--- config.mk ---
export PLATFORM = ihp-sg13g2
export DESIGN_NAME = alu_issue_sequencer
export DESIGN_NICKNAME = d
export VERILOG_FILES = /design/src/rtl/alu_issue_sequencer.sv
export SDC_FILE = /design/constraint.sdc
export NUM_CORES = 1
export LEC_CHECK = 0
export BUFFER_PORTS_ARGS = -buffer_cell sg13g2_buf_2
export CAP_MARGIN = 10
export CORE_MARGIN = 25
export CORE_UTILIZATION = 40
export DETAILED_ROUTE_END_ITERATION = 7
export GPL_TIMING_DRIVEN = 0
export HOLD_SLACK_MARGIN = 0.03
export PLACE_DENSITY = 0.66
export SETUP_SLACK_MARGIN = 0.5
export SYNTH_ARGS = -nofsm -noshare
export SYNTH_HDL_FRONTEND = slang
export SYNTH_SLANG_ARGS = --single-unit
--- constraint.sdc ---
create_clock -name clk -period 1.76 [get_ports clk]
set_clock_uncertainty 0.2 [all_clocks]
set_input_delay 0.44 -clock clk [delete_from_list [all_inputs] [get_ports clk]]
set_output_delay 0.44 -clock clk [all_outputs]
set_load 0.05 [all_outputs]
--- src/rtl/alu_issue_sequencer.sv ---
// alu_issue_sequencer: decodes one MIPS instruction, drives the ALU operand/select
// port, waits the per-op latency, then captures the ALU result and branch outcome.
// Ports: in_* valid/ready instruction intake, alu_* ALU drive/return, out_* result
// handshake held until out_ready.
module alu_issue_sequencer #(
  parameter int MUL_LAT = 4,
  parameter int DIV_LAT = 8
) (
  input  logic        clk,
  input  logic        rst,
  input  logic        in_valid,
  output logic        in_ready,
  input  logic [31:0] in_instr,
  input  logic [31:0] in_rs_data,
  input  logic [31:0] in_rt_data,
  output logic [31:0] alu_x,
  output logic [31:0] alu_y,
  output logic [3:0]  alu_sel,
  input  logic [31:0] alu_res,
  input  logic        alu_zf,
  output logic        out_valid,
  input  logic        out_ready,
  output logic [31:0] out_result,
  output logic        out_zf,
  output logic        out_branch_taken,
  output logic        out_illegal,
  output logic        out_div0
);

  localparam int CW = 16;

  localparam logic [3:0] SEL_ADD = 4'b0000;
  localparam logic [3:0] SEL_SUB = 4'b0001;
  localparam logic [3:0] SEL_MUL = 4'b0010;
  localparam logic [3:0] SEL_DIV = 4'b0011;
  localparam logic [3:0] SEL_AND = 4'b0100;
  localparam logic [3:0] SEL_OR  = 4'b0101;
  localparam logic [3:0] SEL_NOR = 4'b0110;
  localparam logic [3:0] SEL_NOP = 4'b0111;
  localparam logic [3:0] SEL_SLT = 4'b1001;
  localparam logic [3:0] SEL_XOR = 4'b1010;

  typedef enum logic [1:0] {IDLE, EXEC, DONE} state_t;

  state_t          state_q, state_d;
  logic [CW-1:0]   cnt_q, cnt_d;
  logic [31:0]     alu_x_q, alu_x_d;
  logic [31:0]     alu_y_q, alu_y_d;
  logic [3:0]      alu_sel_q, alu_sel_d;
  logic            beq_q, beq_d;
  logic            bne_q, bne_d;
  logic            ill_q, ill_d;
  logic            div0_q, div0_d;
  logic [31:0]     res_q, res_d;
  logic            zf_q, zf_d;
  logic            taken_q, taken_d;

  // ---------------- instruction decode ----------------
  logic [5:0]    op, funct;
  logic [31:0]   simm, zimm;
  logic [3:0]    dec_sel;
  logic [31:0]   dec_y;
  logic          dec_ill, dec_beq, dec_bne, dec_div0;
  logic [CW-1:0] dec_lat;
  logic          unused_fields;

  assign op            = in_instr[31:26];
  assign funct         = in_instr[5:0];
  assign simm          = {{16{in_instr[15]}}, in_instr[15:0]};
  assign zimm          = {16'h0000, in_instr[15:0]};
  // Register numbers are resolved upstream; only the values are used here.
  assign unused_fields = ^in_instr[25:16];

  always_comb begin
    dec_sel = SEL_NOP;
    dec_y   = in_rt_data;
    dec_ill = 1'b0;
    dec_beq = 1'b0;
    dec_bne = 1'b0;
    case (op)
      6'h00: begin
        case (funct)
          6'h20, 6'h21: dec_sel = SEL_ADD;
          6'h22, 6'h23: dec_sel = SEL_SUB;
          6'h18:        dec_sel = SEL_MUL;
          6'h1A:        dec_sel = SEL_DIV;
          6'h24:        dec_sel = SEL_AND;
          6'h25:        dec_sel = SEL_OR;
          6'h26:        dec_sel = SEL_XOR;
          6'h27:        dec_sel = SEL_NOR;
          6'h2A:        dec_sel = SEL_SLT;
          default:      dec_ill = 1'b1;
        endcase
      end
      6'h08, 6'h09, 6'h23, 6'h2B: begin dec_sel = SEL_ADD; dec_y = simm; end
      6'h0A:                      begin dec_sel = SEL_SLT; dec_y = simm; end
      6'h0C:                      begin dec_sel = SEL_AND; dec_y = zimm; end
      6'h0D:                      begin dec_sel = SEL_OR;  dec_y = zimm; end
      6'h0E:                      begin dec_sel = SEL_XOR; dec_y = zimm; end
      6'h04:                      begin dec_sel = SEL_SUB; dec_beq = 1'b1; end
      6'h05:                      begin dec_sel = SEL_SUB; dec_bne = 1'b1; end
      default:                    dec_ill = 1'b1;
    endcase
  end

  assign dec_div0 = (dec_sel == SEL_DIV) && (in_rt_data == 32'h0);

  always_comb begin
    dec_lat = CW'(1);
    if (dec_sel == SEL_MUL)      dec_lat = CW'(MUL_LAT);
    else if (dec_sel == SEL_DIV) dec_lat = CW'(DIV_LAT);
  end

  // ---------------- sequencing ----------------
  always_comb begin
    state_d   = state_q;
    cnt_d     = cnt_q;
    alu_x_d   = alu_x_q;
    alu_y_d   = alu_y_q;
    alu_sel_d = alu_sel_q;
    beq_d     = beq_q;
    bne_d     = bne_q;
    ill_d     = ill_q;
    div0_d    = div0_q;
    res_d     = res_q;
    zf_d      = zf_q;
    taken_d   = taken_q;
    case (state_q)
      IDLE: begin
        if (in_valid) begin
          state_d   = EXEC;
          cnt_d     = dec_lat;
          alu_x_d   = in_rs_data;
          alu_y_d   = dec_y;
          alu_sel_d = dec_sel;
          beq_d     = dec_beq;
          bne_d     = dec_bne;
          ill_d     = dec_ill;
          div0_d    = dec_div0;
        end
      end
      EXEC: begin
        // Counter runs L..0; sampling at 0 gives the ALU one cycle to see the
        // freshly registered operands plus L full cycles of settle time.
        if (cnt_q == '0) begin
          state_d = DONE;
          if (ill_q) begin
            res_d = 32'h0;
            zf_d  = alu_zf;
          end else if (div0_q) begin
            res_d = 32'hFFFF_FFFF;
            zf_d  = 1'b0;
          end else begin
            res_d = alu_res;
            zf_d  = alu_zf;
          end
          taken_d = (beq_q & alu_zf) | (bne_q & ~alu_zf);
        end else begin
          cnt_d = cnt_q - CW'(1);
        end
      end
      DONE: begin
        if (out_ready) state_d = IDLE;
      end
      default: state_d = IDLE;
    endcase
  end

  always_ff @(posedge clk) begin
    if (rst) begin
      state_q   <= IDLE;
      cnt_q     <= '0;
      alu_x_q   <= 32'h0;
      alu_y_q   <= 32'h0;
      alu_sel_q <= SEL_NOP;
      beq_q     <= 1'b0;
      bne_q     <= 1'b0;
      ill_q     <= 1'b0;
      div0_q    <= 1'b0;
      res_q     <= 32'h0;
      zf_q      <= 1'b0;
      taken_q   <= 1'b0;
    end else begin
      state_q   <= state_d;
      cnt_q     <= cnt_d;
      alu_x_q   <= alu_x_d;
      alu_y_q   <= alu_y_d;
      alu_sel_q <= alu_sel_d;
      beq_q     <= beq_d;
      bne_q     <= bne_d;
      ill_q     <= ill_d;
      div0_q    <= div0_d;
      res_q     <= res_d;
      zf_q      <= zf_d;
      taken_q   <= taken_d;
    end
  end

  assign in_ready         = (state_q == IDLE);
  assign out_valid        = (state_q == DONE);
  assign alu_x            = alu_x_q;
  assign alu_y            = alu_y_q;
  assign alu_sel          = alu_sel_q;
  assign out_result       = res_q;
  assign out_zf           = zf_q;
  assign out_branch_taken = taken_q;
  assign out_illegal      = ill_q;
  assign out_div0         = div0_q;

endmodule
**Word level (Yosys, flattened, before mapping)**

Index checks and enable logic that the tools add are counted.

- Bitwise gates (word level): 4
- Add/sub/neg operators: 1
- Reduce and logical (&&, ||, !) cells: 18
- Eq/ne operators: 29
- Mux-type cells: 20

Operators by type and width:

| kind | count |
|---|---|
| $eq A6 B6 Y1 const B | 11 |
| $mux W32 | 2 |
| $pmux W32 S2 | 1 |
| $eq A6 B4 Y1 const B | 6 |
| $pmux W4 S9 | 1 |
| $logic_not A32 Y1 | 1 |
| $mux W16 | 2 |
| $pmux W16 S2 | 1 |
| $pmux W4 S7 | 1 |
| $logic_not A16 Y1 | 1 |
| $sub A16 B1 Y16 const B | 1 |
| $eq A6 B3 Y1 const B | 2 |
| $eq A6 B5 Y1 const B | 2 |
| $reduce_or A11 Y1 | 1 |
| $reduce_or A10 Y1 | 1 |
| $eq A4 B2 Y1 const B | 2 |
| $mux W4 | 2 |
| $logic_not A6 Y1 | 1 |
| $mux W2 | 3 |
| $ne A2 B2 Y1 const B | 3 |
| $pmux W2 S3 | 1 |
| $reduce_and A3 Y1 | 2 |
| $reduce_or A2 Y1 | 3 |
| $mux W1 | 5 |
| other kinds (14) | 16 |

- Register bits: 124
- Input bits: 133

**Longest topological paths before layout**

Gate-level depths: netlist of run 1.

- Depth in word-level cells: 9
- Depth in mapped cells: 10
- Depth with buffers taken out: 6

**Worst setup path after synthesis of run 1**

OpenSTA, ideal clock, no wires.

- Path kind: in2reg
- From: input port in_instr[26]
- To: register alu_y_q[2], in the netlist alu_y[2]
- Setup slack: 0.126 ns
- Stages on the path: 9
- Arrival: 1.309 ns
- Path buffers: 3
- Cells stage by stage: buf_2 inv_1 o21ai_1 a21o_1 buf_2 buf_2 mux2_1 nor2_1 nor3_1

- Word-level cells in the longest chain between the ends: 3

RTL lines:

| item | line | source |
|---|---|---|
| start, declared | 13 | `input logic [31:0] in_instr,` |
| $eq A6 B4 Y1 / $eq A6 B6 Y1 (equally long branches) | 80 | `case (op)` |
| $reduce_or A5 Y1 (no line) / $reduce_or A3 Y1 (equally long branches) | -- |  |
| $pmux W32 S2 * | 80 |  |
| end signal, assigned | 187 | `alu_y_q <= alu_y_d;` |
| end, declared | 48 | `logic [31:0] alu_y_q, alu_y_d;` |

Every way passes the cells marked *; elsewhere a longest branch is shown, timed or not.
A chain may end at the register's enable or synchronous reset.

**Worst setup path in the final report of run 1**

- From: input port in_instr[1]
- To: register cnt_q[3]

- Word-level cells in the longest chain between the ends: 9

RTL lines:

| item | line | source |
|---|---|---|
| $eq A6 B6 Y1 | 82 | `case (funct)` |
| $reduce_or A2 Y1 | 82 |  |
| $pmux W4 S9 * | 82 |  |
| $pmux W4 S7 * | 80 |  |
| $eq A4 B2 Y1 | 111 | `else if (dec_sel == SEL_DIV) dec_lat = CW'(DIV_LAT);` |
| $mux W4 | 111 |  |
| $mux W4 * | 110 | `if (dec_sel == SEL_MUL) dec_lat = CW'(MUL_LAT);` |
| $mux W16 * | 130 | `if (in_valid) begin` |
| $pmux W16 S2 * | 128 | `case (state_q)` |
| end signal, assigned | 185 | `cnt_q <= cnt_d;` |
| end, declared | 46 | `logic [CW-1:0] cnt_q, cnt_d;` |

Every way passes the cells marked *; elsewhere a longest branch is shown, timed or not. The select of a mux whose other input is x is not followed.

==> results of run 1 <==
report_power, final:
part	switching, mW	internal, mW
Sequential	0.336	4.68
Clock	1.15	2.70
Combinational	3.17	3.75
registers in the layout (all words and copies together), names as in the netlist:
| name | flops |
|---|---|
| out_zf | 1 |
| alu_x | 32 |
| out_branch_taken | 1 |
| cnt_q | 16 |
| out_illegal | 1 |
| out_result | 32 |
| state_q | 2 |
| beq_q | 1 |
| bne_q | 1 |
| alu_y | 32 |
| out_div0 | 1 |
| alu_sel | 4 |
what timing repair did:
action,in CTS,in global routing
hold endpoints to repair,34,1
pin swaps,40,87
resized for setup,394,271
setup endpoints to repair,228,230
hold buffers,34,1
setup buffers,71,83
cell type report:
class	instances	area share (%)
tie	124	3.98
inverter	9	0.257
sequential	124	27.7
clock buffer	49	6.65
clock inverter	4	0.0963
timing repair buffer	458	30.8
buffer	57	5.80
multi-input combinational	514	24.6
cell families (layout without fill, tap and decap cells):
kind of cell | Yosys count | count (layout) | share of synthesized area, %
AO/OA/AOI/OAI | 155 | 155 | 12.9
multiplexers | 17 | 17 | 2.73
buffers and inverters | 66 | 577 | 5.33
XOR/XNOR | 2 | 2 | 0.257
AND/OR/NAND/NOR | 340 | 340 | 25.0
flip-flops | 124 | 124 | 53.7
other | 1 | 124 | 0.0642
through the flow:
step	total power [mW]	instance area (um^2)	hold slack, ns	setup TNS (ns)	worst slack, ns
after global placement	8.33	14700	0.0867	-0.0806	-0.0412
after CTS	14.1	20200	0.0310	0	0.178
after floorplan	7.39	12700	0.0711	0	0.238
after detailed placement	8.48	15100	0.0882	-10.16	-0.350
after global routing	16.3	22600	0.0361	0	0.0743
final	15.8	22600	0.0649	0	0.154
final timing paths:
kind / start / to / slack (ns) / depth (start not counted)
hold reg to reg: bne_q / bne_q / 0.10 / 2
hold / removal: in_rs_data[2] / alu_x[2] / 0.06 / 3
setup reg to reg: cnt_q[4] / cnt_q[3] / 0.17 / 10
setup / recovery: in_instr[1] / cnt_q[3] / 0.15 / 7
layout by cell type (no fill, tap or decap), types with 2 or more instances in the layout:
master         netlist  routed
and2_2               0       3
o21ai_1             37      37
a21o_1               2       2
inv_1                9      10
dfrbpq_1           124      15
nor2b_2              1       5
a22oi_1             12      12
buf_8                7     171
nand3_1              9       9
buf_1               39     158
buf_2               10     138
nand4_1              5       5
dlygate4sd3_1        0      35
xnor2_1              2       2
inv_2                0       2
nor4_1              13      11
a21oi_1            100      34
nor3_2              10      44
dfrbpq_2             0     109
nor2b_1             12       8
nand2_2              0      43
nor4_2               2       4
nand2b_1             8       8
a221oi_1             3       3
mux2_1              17      17
nor3_1              48      14
and3_1               2       2
nor2_2               1      41
nand2_1             75      32
buf_16               0      61
nor2_1             149     109
a21oi_2              1      67
tiehi                1     124
metal layers:
layer | vias up | part of all wire [%] | global-route usage [%]
Metal1 | 3651 | - | -
Metal3 | 468 | 40 | 15.9
Metal5 | - | 0.086 | 0
Metal4 | 8 | 9.1 | 0.340
Metal2 | 3791 | 51 | 25.1
worst max-delay path, delay by kind of cell:
kind	cells	cell delay, ns
compound gates	3	0.52
buf+inv	1	0.10
simple gates	3	0.54
==> results.toml, run 1 <==
[sta]
drv_slew = 0
post-route-min-period_ns = 1.61
rsz0062_at_grt = "true"
finalHoldViolations = 0
tightest_slew_ns = 0.364
drv_fanout = 1
relSlewSlack_pct = 85.5
finalSetupViolations = 0
max_freq_ghz = 0.623
fin_crit_sh_pct = 91.3

[place]
routabilityCongestion = 0.580
dp_cells = 1097
io_buffers = 224
dp_hpwl_mm = 25.7

[critical_path]
critPathCaptureType = "register"
arrival_ns = 1.61
path_class = "in2reg"
cpPeakStageDelay_ns = 0.20
startpoint_type = "input port"
cp_common_cell = "a221oi_1"
critPathMaxFanout = 5
crit_slowest_cell = "nor3_1"
critPathRequiredTime_ns = 1.76
crit_path_cell_trace = "buf_2, nand2b_1, nor3_1, a221oi_1, o21ai_1, nand3_1, a221oi_1"

[logic_synthesis]
syn_inst = 705
yosys_warnings = 1
yosysSeqAreaShare_pct = 53.7
yosysMostFrequentCell = "nor2_1"
avgSynthCellArea_um2 = 16.0
synth_area_mm2 = 0.0113
ys_top_cells_by_area = "dfrbpq_1, nor2_1, a21oi_1, nand2_1, nor3_1"
ys.flop_type = "dfrbpq_1"
yosys-top-cells-count = "nor2_1, dfrbpq_1, a21oi_1, nand2_1, nor3_1"
synth_cell_types = 30
ys_seq_elements = 124
synth_largest_area_cell = "dfrbpq_1"
yosysTopAreaCellShare_pct = 53.7

[grt]
grt_util_all_layers_pct = 10.1
grt_antenna_before_repair = 0
grt_pass1_vias = 7223
overflow = 0
grt_first_pass_wirelength_mm = 53.9
grt_max_degree = 17

[detailed_routing]
wl_per_cell_um = 34.6
drcViolationCount = 0
drt-initial-drc-count = 736
vias = 7918
wl_metal2_mm = 23.7
dr_wl_metal3_mm = 18.4
ant_nets = 0
wirelength_mm = 46.4
dr.pass1.iters = 5
vias_per_cell = 5.91
wl_metal4_mm = 4.23

[status]
violations = "fanout limit"
status = "finished with violations"

[hold_path]
hold_class = "in2reg"

[cells_and_area]
layout-drive-gt1-share_pct = 51.5
finalNonFillerCells = 1339
fill_cells = 842
nNetsFinal = 1470
regArea_mm2 = 0.00627
final_util_pct = 81.1
n_antenna_cell = 0
multiInputGateArea_mm2 = 0.00557
area_growth_pct = 100

[power_and_ir_drop]
worst_ir_drop_vdd_uv = 11700
leakagePower_nw = 656
power.density_mw_per_mm2 = 698

[floorplanning]
core.rowCount = 44
die_w_um = 218
dieArea_mm2 = 0.0476
tap_cells = 0
coreArea_mm2 = 0.0279
die_h_um = 218
initial_core_util_pct = 40.6
pin_count = 239

[clock_network]
cts_sinks = 124
clk_pin_slew_ns = 0.03
clk_latency_ns = 0.37
tritoncts = "built"
cts-root-buf = "buf_8"
clockBufferDepth = 3
htree_levels = 5
cts_buffers = 49

[run]
maxCapViolations = 0
(Power assumes the default switching activity.)
==> run 2, diff against run 1 <==
--- a/config.mk
+++ b/config.mk
@@ -12,7 +12,7 @@
 export DETAILED_ROUTE_END_ITERATION = 7
 export GPL_TIMING_DRIVEN = 0
 export HOLD_SLACK_MARGIN = 0.03
-export PLACE_DENSITY = 0.66
+export PLACE_DENSITY_LB_ADDON = 0.12
 export SETUP_SLACK_MARGIN = 0.5
 export SYNTH_ARGS = -nofsm -noshare
 export SYNTH_HDL_FRONTEND = slang
==> run 2 against run 1 <==
Net effect:
- worst setup slack gained 0.013 ns
- clock-buffer cell count is the same
- critical endpoint is now out_result[25]
- largest cell class unchanged
- the run still ends with fanout limit unresolved
- combinational power is essentially flat
- largest power group unchanged
- cell area grew 0.13%
==> results.toml, run 2 (synthesis gave the netlist of run 1 again) <==
[grt]
overflow = 0
grt_antenna_before_repair = 0
grt_first_pass_wirelength_mm = 51.6
grt_max_degree = 17
grt_util_all_layers_pct = 9.67
grt_pass1_vias = 6936

[critical_path]
critPathMaxFanout = 8
crit_path_cell_trace = "buf_8, nor3_2, and3_1, buf_8, nand3_1, buf_8, buf_16, buf_16, buf_16, nor3_2, a21oi_2, nor2_2"
critPathCaptureType = "register"
critPathRequiredTime_ns = 1.80
startpoint_type = "register"
crit_slowest_cell = "dfrbpq_1"
critical_path_buf_inv_count = 6
arrival_ns = 1.63
cp_top_family = "buffers and inverters"
cpPeakStageDelay_ns = 0.18
path_class = "reg2reg"

[detailed_routing]
vias_per_cell = 5.55
drcViolationCount = 0
ant_nets = 0
dr.pass1.iters = 5
drt-initial-drc-count = 423
vias = 7393
wirelength_mm = 40.8
wl_per_cell_um = 30.6

[sta]
tightest_slew_ns = 0.356
drv_slew = 0
setup_slack_ns = 0.167
finalHoldViolations = 0
hold_slack_ns = 0.0609
rsz0062_at_grt = "true"
finalSetupViolations = 0
max_freq_ghz = 0.628
fin_crit_sh_pct = 90.5
relSlewSlack_pct = 85.8
post-route-min-period_ns = 1.59
drv_fanout = 1

[place]
routabilityCongestion = 0.578
dp_hpwl_mm = 25.9
dp_slack_ns = -0.311
dp_cells = 1097
io_buffers = 224

[clock_network]
htree_levels = 5
clockBufferDepth = 3
clk_pin_slew_ns = 0.02
cts_sinks = 124
cts_buffers = 49
cts-root-buf = "buf_8"
clk_latency_ns = 0.37
tritoncts = "built"

[cells_and_area]
area_growth_pct = 100
most-common-layout-cells = "buf_8, buf_1, buf_2"
finalNonFillerCells = 1333
n_antenna_cell = 0
nNetsFinal = 1464
layout_commonest_cell = "buf_8"
layout-drive-gt1-share_pct = 50.3
final_util_pct = 81.2

[floorplanning]
dieArea_mm2 = 0.0476
core.rowCount = 44
initial_core_util_pct = 40.6
coreArea_mm2 = 0.0279
die_w_um = 218
pin_count = 239
tap_cells = 0
die_h_um = 218

[power_and_ir_drop]
leakagePower_nw = 643
power_mw = 15.7
power.density_mw_per_mm2 = 694
worst_ir_drop_vdd_uv = 14500

[status]
status = "finished with violations"
violations = "fanout limit"

[run]
maxCapViolations = 0

[hold_path]
hold_class = "in2reg"
## run 2: cell types whose count changed in the layout (fill, tap and decap cells not counted), moves of 6 or more
| cell | previous run | this run |
|---|---|---|
| buf_2 | 138 | 126 |
| dlygate4sd3_1 | 35 | 27 |
| buf_4 | 1 | 8 |
| buf_16 | 61 | 67 |
| nor2_1 | 109 | 115 |
| nor2_2 | 41 | 35 |
## run 2: layout make-up
cell class,instances,area [um^2]
Buffer,57,1340
Clock buffer,49,1500
Clock inverter,4,21.8
Fill cell,896,5230
Inverter,9,58.1
Multi-Input combinational cell,514,5520
Sequential cell,124,6270
Tie cell,124,900
Timing Repair Buffer,452,7010
## run 2: final timing paths
kind,from,to,slack [ns],depth (start not counted)
max,cnt_q[0],out_result[25],0.17,12
min,in_rs_data[27],alu_x[27],0.06,3
max reg2reg,cnt_q[0],out_result[25],0.17,12
min reg2reg,cnt_q[15],cnt_q[15],0.10,1
## run 2: metrics by stage
step                setup TNS, ns  area, um^2
floorplan                       0       12700
detailed placement         -10.08       15100
global placement           -0.161       14700
global route                    0       22600
finish                          0       22600
CTS                             0       20200
## run 2: per-layer routing
layer	GRT usage [%]	vias up	share of wire (%)	routed length, um
Metal1	-	3634	-	-
Metal2	25.0	3466	56	22800
Metal3	14.8	291	39	16000
Metal4	0	2	5.1	2070
Metal5	0	-	0.020	8
## run 2: where the power goes
part	switching [mW]	internal, mW
Sequential	0.309	4.68
Clock	1.12	2.70
Combinational	3.08	3.82
Total	4.51	11.2
## run 2: what timing repair did
item,in CTS,in global routing
resized for setup,452,215
endpoints found under the setup margin,228,228
hold buffers,23,4
setup buffers,79,77
pin swaps,33,84
hold endpoints to repair,23,4
## run 2: worst register-to-register path: stages (launching register included)
cell,delay [ns]
dfrbpq_1,0.18
buf_8,0.08
nor3_2,0.08
and3_1,0.16
buf_8,0.08
nand3_1,0.12
buf_8,0.13
buf_16,0.08
buf_16,0.07
buf_16,0.08
nor3_2,0.08
a21oi_2,0.05
nor2_2,0.07
==> run 3, diff against run 2 <==
--- a/config.mk
+++ b/config.mk
@@ -5,6 +5,7 @@
 export SDC_FILE = /design/constraint.sdc
 export NUM_CORES = 1
 export LEC_CHECK = 0
+export ABC_AREA = 1
 export BUFFER_PORTS_ARGS = -buffer_cell sg13g2_buf_2
 export CAP_MARGIN = 10
 export CORE_MARGIN = 25
==> run 3 against run 2 <==
Net effect:
- the run ends with fanout limit, setup timing unresolved
- area after synthesis decreased by 0.72%
- first-iteration DRC count grew 49%
- routed wire length grew 12%
- fmax shrank 21%
- cell area is 2.6% lower
- via count grew 7.4%
- total power is 32% lower
- core utilization down 0.064 points
- largest power group is now registers
- highest routed layer unchanged
==> results.toml, run 3 <==
[status]
status = "finished with violations"
violations = "fanout limit, setup timing"

[detailed_routing]
vias_per_cell = 5.84
vias = 7941
wl_per_cell_um = 33.5
drt-initial-drc-count = 629
ant_nets = 0
wirelength_mm = 45.6
dr.pass1.iters = 5
drcViolationCount = 0

[logic_synthesis]
yosysSeqAreaShare_pct = 54.1
yosys-top-cells-count = "o21ai_1, a21oi_1, dfrbpq_1, nand2_1, inv_1"
synth_largest_area_cell = "dfrbpq_1"
yosysMostFrequentCell = "o21ai_1"
synth_cell_types = 26
synth_area_mm2 = 0.0112
ys.flop_type = "dfrbpq_1"
yosysTopAreaCellShare_pct = 54.1
yosys_warnings = 1
ys_top_cells_by_area = "dfrbpq_1, o21ai_1, a21oi_1, nand2_1, nor2_1"
syn_inst = 732
ys_seq_elements = 124
avgSynthCellArea_um2 = 15.3

[critical_path]
startpoint_type = "register"
cp_top_family = "simple AND/OR/NAND/NOR gates"
crit_slowest_cell = "dfrbpq_2"
rrSetupSlack_ns = -0.25
r2r_end = "out_result[30]"
critPathRequiredTime_ns = 1.78
r2r-start = "cnt_q[0]"
arrival_ns = 2.03
path_class = "reg2reg"
crit_path_cell_trace = "nor2_2, nand4_1, buf_2, nor3_2, nand3_1, buf_4, nor3_2, nand3_1, nor2_2, buf_8, buf_8, buf_16, buf_16, nor2_1, nor3_1"
critPathMaxFanout = 8
critical_path_buf_inv_count = 6
critPathCaptureType = "register"
r2r_cells = 15
cpPeakStageDelay_ns = 0.18

[clock_network]
htree_levels = 5
tritoncts = "built"
cts-root-buf = "buf_8"
cts_sinks = 124
clk_latency_ns = 0.37
clk_pin_slew_ns = 0.03
clockBufferDepth = 3
cts_buffers = 49

[hold_path]
hp-start = "in_rt_data[6]"
hold_class = "in2reg"
hold_depth = 3
min_delay_worst_endpoint = "alu_y[6]"

[sta]
finalHoldViolations = 0
finalSetupViolations = 52
fin_crit_sh_pct = 114
max_freq_ghz = 0.498
setup_slack_ns = -0.249
tightest_slew_ns = 0.337
drv_fanout = 1
rsz0062_at_grt = "true"
post-route-min-period_ns = 2.01
relSlewSlack_pct = 86.6
drv_slew = 0

[cells_and_area]
most-common-layout-cells = "buf_1, buf_8, buf_2"
nNetsFinal = 1490
layout-drive-gt1-share_pct = 47.0
final_util_pct = 81.2
fill_cells = 867
layout_commonest_cell = "buf_1"
n_antenna_cell = 0
area_growth_pct = 96.4

[floorplanning]
die_w_um = 217
dieArea_mm2 = 0.0473
core.rowCount = 43
die_h_um = 217
coreArea_mm2 = 0.0272
pin_count = 239
tap_cells = 0
initial_core_util_pct = 41.3

[power_and_ir_drop]
worst_ir_drop_vdd_uv = 16300
power.density_mw_per_mm2 = 482
leakagePower_nw = 637

[place]
dp_hpwl_mm = 25.8
routabilityCongestion = 0.583
dp_slack_ns = -0.770
io_buffers = 226

[grt]
grt_antenna_before_repair = 0
grt_pass1_vias = 7334
grt_max_degree = 17
grt_first_pass_wirelength_mm = 55.5
grt_util_all_layers_pct = 10.5
overflow = 0

[run]
maxCapViolations = 0
[run 3: area by class of cell]
type                    instances  area [um^2]  share of cell area, %
repair buffers                451         6750                   30.6
flip-flops and latches        124         6270                   28.5
multi-input cells             492         4920                   22.3
clock buffers                  50         1510                   6.86
plain buffers                  52         1260                   5.73
tie cells                     124          900                   4.08
inverters                      63          396                   1.79
clock inverters                 4         21.8                 0.0988
[run 3: logic make-up (layout without fill, tap and decap cells)]
logic type,after synthesis,count (layout),synth area share [%]
xor+xnor,1,1,0.129
other cells,1,124,0.0647
compound gates,261,261,21.2
buf+inv,115,620,7.84
simple gates,230,230,16.7
flops,124,124,54.1
[run 3: how the worst max path moves through the flow]
| stage | startpoint | endpoint | slack (ns) | cells past startpoint |
|---|---|---|---|---|
| 2_1_floorplan | cnt_q[0] | out_zf | -0.02 | 12 |
| 3_3_place_gp | cnt_q[0] | out_result[18] | -0.27 | 12 |
| 3_5_place_dp | cnt_q[1] | out_result[1] | -0.77 | 14 |
| 4_1_cts | cnt_q[1] | out_result[19] | -0.16 | 15 |
| 5_1_grt | cnt_q[2] | out_result[26] | -0.40 | 16 |
| 6_report | cnt_q[0] | out_result[30] | -0.25 | 15 |
[run 3: metal layers]
metal   GRT usage, %  wire length (um)  vias to the layer above
Metal1             -                 -                     3687
Metal2          26.5             24100                     3863
Metal3          16.1             18600                      389
Metal4         0.663              2870                        2
Metal5             0                 2                        -
[run 3: worst min-delay path, delay by kind of cell]
kind,cells,cell delay (ns)
compound gates,1,0.04
simple gates,1,0.04
buf+inv,1,0.07
[run 3: timing repair]
action / in CTS / in global routing
gates resized for setup: 459 / 171
cloned: 0 / 0
endpoints found under the setup margin: 230 / 221
pin swaps: 22 / 73
hold endpoints to repair: 2 / 0
hold buffers: 1 / 0
setup buffers: 105 / 71
[run 3: power breakdown]
group	total (mW)	switching (mW)	internal, mW
logic	2.41	1.16	1.24
clock network	3.91	1.20	2.71
registers	4.32	0.141	4.18
[run 3: metrics by stage]
step                TNS [ns]  cells  hold slack (ns)  area (um^2)  power (mW)
floorplan             -0.649    855           0.0619        12500        5.11
global placement      -13.03   1081           0.0751        14600        5.53
detailed placement    -33.48   1129           0.0764        14900        5.58
CTS                    -5.99   1289           0.0342        19900        10.0
global route          -17.56   1360           0.0322        22000        10.9
finish                 -9.58   1360           0.0522        22000        10.6
